--- config.mk ---
export PLATFORM = asap7
export DESIGN_NAME = gmii_tx_frame_monitor
export DESIGN_NICKNAME = d
export VERILOG_FILES = /design/src/rtl/gmii_tx_frame_monitor.sv
export SDC_FILE = /design/constraint.sdc
export NUM_CORES = 1
export LEC_CHECK = 0
export ABC_AREA = 0
export BUFFER_PORTS_ARGS = -buffer_cell BUFx2_ASAP7_75t_R
export CELL_PAD_IN_SITES_DETAIL_PLACEMENT = 2
export CELL_PAD_IN_SITES_GLOBAL_PLACEMENT = 2
export CORE_MARGIN = 1.2
export CORE_UTILIZATION = 45
export CORNER = TC
export CTS_BUF_LIST = BUFx16f_ASAP7_75t_R
export DETAILED_ROUTE_END_ITERATION = 16
export PLACE_DENSITY = 0.84
export REMOVE_ABC_BUFFERS = 1
export SETUP_SLACK_MARGIN = 5.0
export SYNTH_ARGS = -nofsm -noshare
export SYNTH_HDL_FRONTEND = slang
export SYNTH_SLANG_ARGS = --single-unit
--- constraint.sdc ---
# times in ps, capacitances in fF
create_clock -name tx_clk -period 1520 [get_ports tx_clk]
set_input_delay 76 -clock tx_clk [delete_from_list [all_inputs] [get_ports tx_clk]]
set_output_delay 76 -clock tx_clk [all_outputs]
set_load 5 [all_outputs]
--- src/rtl/gmii_tx_frame_monitor.sv ---
// GMII transmit-side frame monitor: strips preamble/SFD, checks FCS and length,
// repacks frame bytes into 32-bit sop/eop/be words and keeps good/bad frame counters.
module gmii_tx_frame_monitor #(
  parameter int MIN_LEN    = 64,
  parameter int MAX_LEN    = 1518,
  parameter bit STRICT_PRE = 1'b1
) (
  input  logic        tx_clk,
  input  logic        reset,
  input  logic        tx_en,
  input  logic        tx_er,
  input  logic [7:0]  txd,
  output logic        mon_valid,
  output logic [31:0] mon_data,
  output logic [1:0]  mon_be,
  output logic        mon_sop,
  output logic        mon_eop,
  output logic        stat_valid,
  output logic [15:0] stat_len,
  output logic        stat_crc_ok,
  output logic [3:0]  stat_err,
  output logic [15:0] cnt_good,
  output logic [15:0] cnt_bad
);

  localparam logic [2:0]  S_IDLE = 3'd0;
  localparam logic [2:0]  S_PRE  = 3'd1;
  localparam logic [2:0]  S_DATA = 3'd2;
  localparam logic [2:0]  S_END  = 3'd3;
  localparam logic [2:0]  S_DROP = 3'd4;
  localparam logic [15:0] MIN_L  = 16'(MIN_LEN);
  localparam logic [15:0] MAX_L  = 16'(MAX_LEN);
  localparam logic [31:0] CRC_RESIDUE = 32'hC704DD7B;

  // CRC register is kept MSB-first; each byte is fed LSB-first as on the wire
  function automatic logic [31:0] crc32_byte(input logic [31:0] c, input logic [7:0] d);
    logic [31:0] r;
    r = c;
    for (int i = 0; i < 8; i++) begin
      if (r[31] ^ d[i]) r = {r[30:0], 1'b0} ^ 32'h04C11DB7;
      else              r = {r[30:0], 1'b0};
    end
    return r;
  endfunction

  function automatic logic [15:0] sat_inc(input logic [15:0] v);
    return (v == 16'hFFFF) ? v : v + 16'd1;
  endfunction

  logic [2:0]  state;
  logic        tx_en_d;
  logic [2:0]  pre_cnt;
  logic [31:0] crc;
  logic [15:0] len;
  logic [1:0]  idx;
  logic [31:0] acc;
  logic [31:0] held_word;
  logic        held_valid;
  logic        sop_pend;
  logic        er_seen;

  logic        start;
  logic [2:0]  start_state;
  logic        sfd_ok;
  logic        fin_crc_ok;
  logic [3:0]  fin_err;
  logic        fin_good;

  // Frame-start detection and end-of-frame verdict
  always_comb begin
    start       = tx_en & ~tx_en_d;
    start_state = (txd == 8'h55) ? S_PRE : S_DROP;
    sfd_ok      = STRICT_PRE ? (pre_cnt == 3'd7) : (pre_cnt != 3'd0);
    fin_crc_ok  = (crc == CRC_RESIDUE);
    fin_err     = {er_seen, (len > MAX_L), (len < MIN_L), 1'b0};
    fin_good    = fin_crc_ok & (fin_err == 4'b0000);
  end

  // Frame FSM, byte packing, status and counters
  always_ff @(posedge tx_clk or posedge reset) begin
    if (reset) begin
      state       <= S_IDLE;
      tx_en_d     <= 1'b1;
      pre_cnt     <= 3'd0;
      crc         <= 32'hFFFF_FFFF;
      len         <= 16'd0;
      idx         <= 2'd0;
      acc         <= 32'h0;
      held_word   <= 32'h0;
      held_valid  <= 1'b0;
      sop_pend    <= 1'b0;
      er_seen     <= 1'b0;
      mon_valid   <= 1'b0;
      mon_data    <= 32'h0;
      mon_be      <= 2'b00;
      mon_sop     <= 1'b0;
      mon_eop     <= 1'b0;
      stat_valid  <= 1'b0;
      stat_len    <= 16'd0;
      stat_crc_ok <= 1'b0;
      stat_err    <= 4'b0000;
      cnt_good    <= 16'd0;
      cnt_bad     <= 16'd0;
    end else begin
      tx_en_d     <= tx_en;
      mon_valid   <= 1'b0;
      mon_data    <= 32'h0;
      mon_be      <= 2'b00;
      mon_sop     <= 1'b0;
      mon_eop     <= 1'b0;
      stat_valid  <= 1'b0;
      stat_len    <= 16'd0;
      stat_crc_ok <= 1'b0;
      stat_err    <= 4'b0000;
      case (state)
        S_IDLE: begin
          if (start) begin
            state   <= start_state;
            pre_cnt <= 3'd1;
          end
        end
        S_PRE: begin
          if (!tx_en) begin
            stat_valid <= 1'b1;
            stat_err   <= 4'b0001;
            cnt_bad    <= sat_inc(cnt_bad);
            state      <= S_IDLE;
          end else if (txd == 8'h55) begin
            if (pre_cnt != 3'd7) pre_cnt <= pre_cnt + 3'd1;
          end else if ((txd == 8'hD5) && sfd_ok) begin
            state      <= S_DATA;
            crc        <= 32'hFFFF_FFFF;
            len        <= 16'd0;
            idx        <= 2'd0;
            acc        <= 32'h0;
            held_valid <= 1'b0;
            sop_pend   <= 1'b1;
            er_seen    <= 1'b0;
          end else begin
            state <= S_DROP;
          end
        end
        S_DATA: begin
          if (tx_en) begin
            crc     <= crc32_byte(crc, txd);
            len     <= sat_inc(len);
            idx     <= idx + 2'd1;
            er_seen <= er_seen | tx_er;
            // A held full word is only known not to be last once another byte arrives
            if (held_valid) begin
              mon_valid  <= 1'b1;
              mon_data   <= held_word;
              mon_sop    <= sop_pend;
              sop_pend   <= 1'b0;
              held_valid <= 1'b0;
            end
            case (idx)
              2'd0:    acc <= {txd, 24'h0};
              2'd1:    acc[23:16] <= txd;
              2'd2:    acc[15:8] <= txd;
              2'd3: begin
                held_word  <= {acc[31:8], txd};
                held_valid <= 1'b1;
                acc        <= 32'h0;
              end
              default: acc <= acc;
            endcase
          end else begin
            state <= S_END;
          end
        end
        S_END: begin
          if (held_valid) begin
            mon_valid <= 1'b1;
            mon_data  <= held_word;
            mon_sop   <= sop_pend;
            mon_eop   <= 1'b1;
          end else if (idx != 2'd0) begin
            mon_valid <= 1'b1;
            mon_data  <= acc;
            mon_sop   <= sop_pend;
            mon_eop   <= 1'b1;
            mon_be    <= idx;
          end
          held_valid  <= 1'b0;
          sop_pend    <= 1'b0;
          stat_valid  <= 1'b1;
          stat_len    <= len;
          stat_crc_ok <= fin_crc_ok;
          stat_err    <= fin_err;
          if (fin_good) cnt_good <= sat_inc(cnt_good);
          else          cnt_bad  <= sat_inc(cnt_bad);
          // A 1-cycle IPG puts the next rising edge of tx_en into this cycle
          if (start) begin
            state   <= start_state;
            pre_cnt <= 3'd1;
          end else begin
            state <= S_IDLE;
          end
        end
        S_DROP: begin
          if (!tx_en) begin
            stat_valid <= 1'b1;
            stat_err   <= 4'b0001;
            cnt_bad    <= sat_inc(cnt_bad);
            state      <= S_IDLE;
          end
        end
        default: state <= S_IDLE;
      endcase
    end
  end

endmodule
# Word level (Yosys, flattened, before mapping)
# Cells that the tools add are included.
dict set report totals {
  regBits 215
  in_bits 12
  out_inout_bits 91
  word_cells 216
}
dict set report op_classes {
  n_addsub 5
  magnitude_cmp 2
  n_eq_ne 34
  mux 104
  n_bitwise 21
  reduce_logical 25
}
# operator count
set ops {}
lappend ops {{32-bit 2-to-1 mux} 26}
lappend ops {{27-bit 2-to-1 mux} 8}
lappend ops {{32-bit one-hot mux with 2 select lines} 3}
lappend ops {{16-bit 2-to-1 mux} 9}
lappend ops {{14-bit NOT} 8}
lappend ops {{16-bit one-hot mux with 2 select lines} 2}
lappend ops {{16-bit by 1-bit adder with 16-bit output, second input constant} 3}
lappend ops {{16-bit equality test, second input constant} 3}
lappend ops {{8-bit one-hot mux with 2 select lines} 3}
lappend ops {{3-bit 2-to-1 mux} 12}
lappend ops {{6-bit AND reduction} 6}
lappend ops {{32-bit equality test, second input constant} 1}
lappend ops {{2-bit inequality test, second input constant} 14}
lappend ops {{1-bit 2-to-1 mux} 23}
lappend ops {{16-bit by 11-bit greater-than comparator with 1-bit output, second input constant} 1}
lappend ops {{16-bit by 7-bit < comparator with 1-bit output, second input constant} 1}
lappend ops {{3-bit one-hot mux with 5 select lines} 1}
lappend ops {{5-bit AND reduction} 3}
lappend ops {{2-bit 2-to-1 mux} 7}
lappend ops {{3-bit inequality test, second input constant} 3}
lappend ops {{3-bit AND reduction} 3}
lappend ops {{8-bit by 7-bit equality test with 1-bit output, second input constant} 1}
lappend ops {{8-bit equality test, second input constant} 1}
lappend ops {{8-bit 2-to-1 mux} 1}
lappend ops {{other kinds (25)} 48}

# Depth between registers and ports, before layout
dict set report depth {
  word_depth 32
  mapped_depth 9
  mapped_depth_nobuf 7
}

# Worst setup path after synthesis
# OpenSTA, ideal clock, no wires.
dict set report synth_path {
  kind {flip-flop to flip-flop}
  from {reg cnt_good[1]}
  to {reg cnt_good[3]}
  setup_ps 28.0
  t_arrival_ps 348.5
  required_time_ps 1492.0
  path_slack_ps 1143.6
  path_stages_with_launch 9
  path_buffers 1
  synth_period_minus_slack_ps 376.4
  path_cell_list {DFFASRHQNx1 > OR4x1 > OR5x1 > OR5x1 > NOR2x1 > OR4x2 > BUFx6f > OR4x1 > XNOR2x1}
}
dict set report synth_between {
  elab_chain_len 3
  elab_cells_between_ends 4
  cone_classes {add/sub: 1; eq/ne: 1; bitwise: 1; reduce/logical: 1}
}
# item line_no
set synth_lines {}
lappend synth_lines {{start, declared} 22} ;# output logic [15:0] cnt_good,
lappend synth_lines {{start signal, assigned} 191} ;# if (fin_good) cnt_good <= sat_inc(cnt_good);
lappend synth_lines {{branches (longest 3 deep; another with 16-bit by 1-bit adder with 16-bit output)} --}
# Several ways; the timed one is not identified.
# A chain may end at the register's enable or synchronous reset.

# Worst setup path in the final report
dict set report layout_path {
  from {reg state[0]}
  to {reg mon_data[22]}
}
dict set report layout_between {
  elab_chain_len 2
  elab_cells_between_ends 3
  cone_classes {eq/ne: 2; mux: 1}
}
# item line_no
set layout_lines {}
lappend layout_lines {{start, declared} 50} ;# logic [2:0] state;
lappend layout_lines {{start signal, assigned} 118} ;# state <= start_state;
lappend layout_lines {{start signal, assigned} 195} ;# state <= start_state;
lappend layout_lines {{3-bit by 2-bit equality test with 1-bit output} 115} ;# case (state)
lappend layout_lines {{32-bit one-hot mux with 2 select lines (*)} 115}
lappend layout_lines {{end signal, assigned} 152} ;# mon_data <= held_word;
lappend layout_lines {{end signal, assigned} 175} ;# mon_data <= held_word;
lappend layout_lines {{end, declared} 14} ;# output logic [31:0] mon_data,
# Every way passes the cells marked *; elsewhere a longest branch is shown, timed or not.

==> results.py <==
metrics = {
    "sta": {
        "worst_slew_pin_slew_ps": 240,
        "slew-limit-headroom_pct": 25.0,
        "hold_slack_ps": 37.2,
        "final.setup.tns_ps": 0,
        "finalHoldViolCount": 0,
        "setup_viol": 0,
        "max_freq_mhz": 1910,
        "period_utilization_post_route_pct": 34.4,
        "period_minus_slack_ps": 523,
        "unrepaired_setup_endpoints_after_global_routing": "no",
        "skew_ps": 8.28,
        "report.final.slew_viol_count": 0,
    },
    "clock_tree": {
        "number_of_resized_instances_in_the_post_cts_repair_step": 0,
        "tritoncts_sinks": 207,
        "holdBufCountCts": 0,
        "cts_setup_buffers": 0,
        "tritoncts_clock_tree": "built",
        "ctsHtreeMaxLevel": 1,
        "clkLatencyLatePin_ps": 69,
        "clk_path_buf_depth": 3,
        "clk_pin_slew_ps": 17,
        "numCtsBuffers": 14,
        "clock_tree.root_cell": "BUFx16f_ASAP7_75t_R",
    },
    "yosys": {
        "syn-mean-instance-area_sq_um": 0.159,
        "ys_seq_area_share_pct": 53.0,
        "synth_top_cells_by_area": "DFFASRHQNx1_ASAP7_75t_R, XNOR2x2_ASAP7_75t_R, INVx1_ASAP7_75t_R, NAND2x1_ASAP7_75t_R, AOI22x1_ASAP7_75t_R",
        "synth-seq-cells": 207,
        "dominantRegCellSynth": "DFFASRHQNx1_ASAP7_75t_R",
        "post_synth_most_frequent_cells": "DFFASRHQNx1_ASAP7_75t_R, INVx1_ASAP7_75t_R, XNOR2x2_ASAP7_75t_R, NAND2x1_ASAP7_75t_R, BUFx2_ASAP7_75t_R",
        "post-synth-top-count-cell": "DFFASRHQNx1_ASAP7_75t_R",
        "synth_cells": 932,
        "synth_area_leader_cell": "DFFASRHQNx1_ASAP7_75t_R",
        "yosys.area.top_type_share_pct": 53.0,
        "synth_async_sr_flop_share_pct": 100,
        "post_synth_design_cell_area_sq_um": 148,
        "synth_cell_type_count": 35,
        "synthesis.yosys.warnings": 1,
    },
    "place": {
        "io_buffers": 102,
        "detailed_place_hpwl_microns": 2100,
        "placed_cells": 1331,
        "gp_congestion": 0.567,
    },
    "worst_setup_path": {
        "cp-startpoint": "state[0]",
        "timing.critical_path.buf_inv": 0,
        "timing.setup.critical_path_class": "flop to flop",
        "cp_data_required_time_ps": 1578,
        "timing.critical_path.cells": "NOR2x1 > NAND2x1 > AO21x1 > OAI21x1 > OA211x2",
        "critical-path-top-delay-family": "compound AO/OA/AOI/OAI gates",
        "crit-reg2reg-launch": "state[0]",
        "worst_setup_path_start_kind": "flop",
        "worst_ep_arrival_time_ps": 580,
        "critical_path.max_fanout": 25,
        "worst_path_largest_cell_delay_ps": 110,
        "critical-path-slowest-cell": "NAND2x1_ASAP7_75t_R",
        "critPathCaptureType": "flop",
    },
    "run": {
        "max_cap_violations": 0,
    },
    "global_route": {
        "number_of_global_route_vias_before_repair": 9096,
        "grt_remaining_overflow": 0,
        "grt_max_degree": 143,
        "grt_first_pass_wirelength_microns": 4850,
        "track_usage_pct": 8.56,
    },
    "outcome": {
        "run_status": "finished clean",
    },
    "final_layout": {
        "finalNonFillerCells": 1355,
        "area_growth_pct": 15.6,
        "post-route-util_pct": 53.1,
        "antennaDiodeCount": 0,
        "final_nets": 1227,
        "final_layout_size_suffix_gt1_share_pct": 26.8,
    },
    "power": {
        "worst_ir_drop_vdd_uv": 1640,
        "power.leakage_uw": 0.118,
        "final_power_uw": 594,
        "p_per_area_nw_per_um2": 3470,
    },
    "route": {
        "detailedRoute.firstIterationViolations": 242,
        "route.antenna.remaining_nets": 0,
        "avgViaCountPerCell": 6.87,
        "wire_per_inst_microns": 2.24,
        "drt-pass1-iter-count": 3,
        "post-route-drc-count": 0,
        "drt_wl_total_microns": 3030,
        "vias_after_detailed_routing": 9309,
    },
    "die": {
        "design.core.area_sq_um": 322,
        "num_rows": 66,
        "start_util_pct": 45.9,
        "die_area_sq_um": 422,
        "die_width_microns": 20.5,
        "floorplan.io_pins": 103,
        "die_h_microns": 20.5,
    },
    "min_path": {
        "hold_path_class": "input port to flop",
        "hold_path.startpoint": "tx_en",
    },
}
[worst register-to-register path: stages (launching register included)]
cell and delay [ps]:
DFFASRHQNx1_ASAP7_75t_R 98, NOR2x1_ASAP7_75t_R 47, NAND2x1_ASAP7_75t_R 110, AO21x1_ASAP7_75t_R 87, OAI21x1_ASAP7_75t_R 87, OA211x2_ASAP7_75t_R 83
[per-layer routing]
layer | vias up | routed length, microns | global-route usage (%)
M7 | - | 0 | 0
M6 | 0 | 0 | 0
M5 | 0 | 84 | 1.68
M4 | 87 | 158 | 1.37
M3 | 354 | 1580 | 18.5
M2 | 5477 | 1210 | 20.0
M1 | 3391 | - | -
[through the flow]
step	cell area [sq um]	worst slack [ps]
finish	171	997
global route	171	965
CTS	171	993
detailed placement	165	1000
global placement	165	1010
floorplan	154	603
[path summary, 6_finish.rpt]
check,end,slack (ps),depth (start not counted)
max,mon_data[22],997,5
min reg2reg,crc[2],58,1
min,tx_en_d,37,1
max reg2reg,mon_data[22],997,5
max in group asynchronous,crc[2],1274,3
min in group asynchronous,mon_data[14],41,2
[kinds of logic after synthesis]
logic type / share of synthesized area, %
buf+inv: 6.53
fa+ha+maj: 0.0886
flops: 53.0
other cells: 0.0295
compound gates: 11.9
xor+xnor: 11.0
simple gates: 17.4
[layout make-up]
| cell class | count | area [sq um] |
|---|---|---|
| Clock inverter | 9 | 0.889 |
| Inverter | 145 | 6.42 |
| Multi-Input combinational cell | 535 | 59.9 |
| Timing Repair Buffer | 105 | 7.81 |
| Clock buffer | 15 | 4.81 |
| Fill cell | 2090 | 151 |
| Tap cell | 132 | 3.85 |
| Sequential cell | 207 | 78.5 |
| Tie cell | 207 | 9.05 |
[where the power goes]
group          internal [uW]  total, uW  switching (uW)
Sequential               158        188            29.8
Clock                   70.8        131            60.7
Combinational            157        274             118
Total                    385        594             208
[flip-flops by register name, summed over array words and instances, names as in the netlist, 2 cells and up]
signal and flops:
crc 32, mon_data 32, stat_len 16, held_word 32, mon_be 2, stat_err 4, pre_cnt 3, idx 2
cnt_bad 16, len 16, acc 24, state 3, cnt_good 16
[placed cells by master, fill, tap and decap left out, types with 2 or more instances in the layout]
| cell | netlist | final |
|---|---|---|
| TIEHIx1_ASAP7_75t_R | 1 | 207 |
| OR3x1_ASAP7_75t_R | 36 | 36 |
| OR2x2_ASAP7_75t_R | 14 | 14 |
| BUFx3_ASAP7_75t_R | 2 | 2 |
| AOI22x1_ASAP7_75t_R | 29 | 29 |
| OA21x2_ASAP7_75t_R | 38 | 38 |
| INVx2_ASAP7_75t_R | 1 | 5 |
| DFFASRHQNx1_ASAP7_75t_R | 207 | 207 |
| OR3x2_ASAP7_75t_R | 2 | 2 |
| BUFx2_ASAP7_75t_R | 41 | 102 |
| XOR2x2_ASAP7_75t_R | 17 | 17 |
| NAND2x1_ASAP7_75t_R | 72 | 72 |
| NOR2x1_ASAP7_75t_R | 34 | 34 |
| OR4x1_ASAP7_75t_R | 27 | 27 |
| NOR3x1_ASAP7_75t_R | 4 | 4 |
| AO21x1_ASAP7_75t_R | 35 | 35 |
| XNOR2x2_ASAP7_75t_R | 77 | 77 |
| OR5x1_ASAP7_75t_R | 12 | 12 |
| INVx3_ASAP7_75t_R | 0 | 3 |
| OA211x2_ASAP7_75t_R | 27 | 27 |
| AOI21x1_ASAP7_75t_R | 5 | 5 |
| BUFx16f_ASAP7_75t_R | 0 | 15 |
| XNOR2x1_ASAP7_75t_R | 7 | 7 |
| AOI211x1_ASAP7_75t_R | 3 | 3 |
| INVx1_ASAP7_75t_R | 144 | 143 |
| AND4x1_ASAP7_75t_R | 17 | 17 |
| OAI21x1_ASAP7_75t_R | 15 | 15 |
| AND3x1_ASAP7_75t_R | 39 | 39 |
| AND2x2_ASAP7_75t_R | 18 | 18 |
Note: power is estimated with default switching activity, not from simulation.
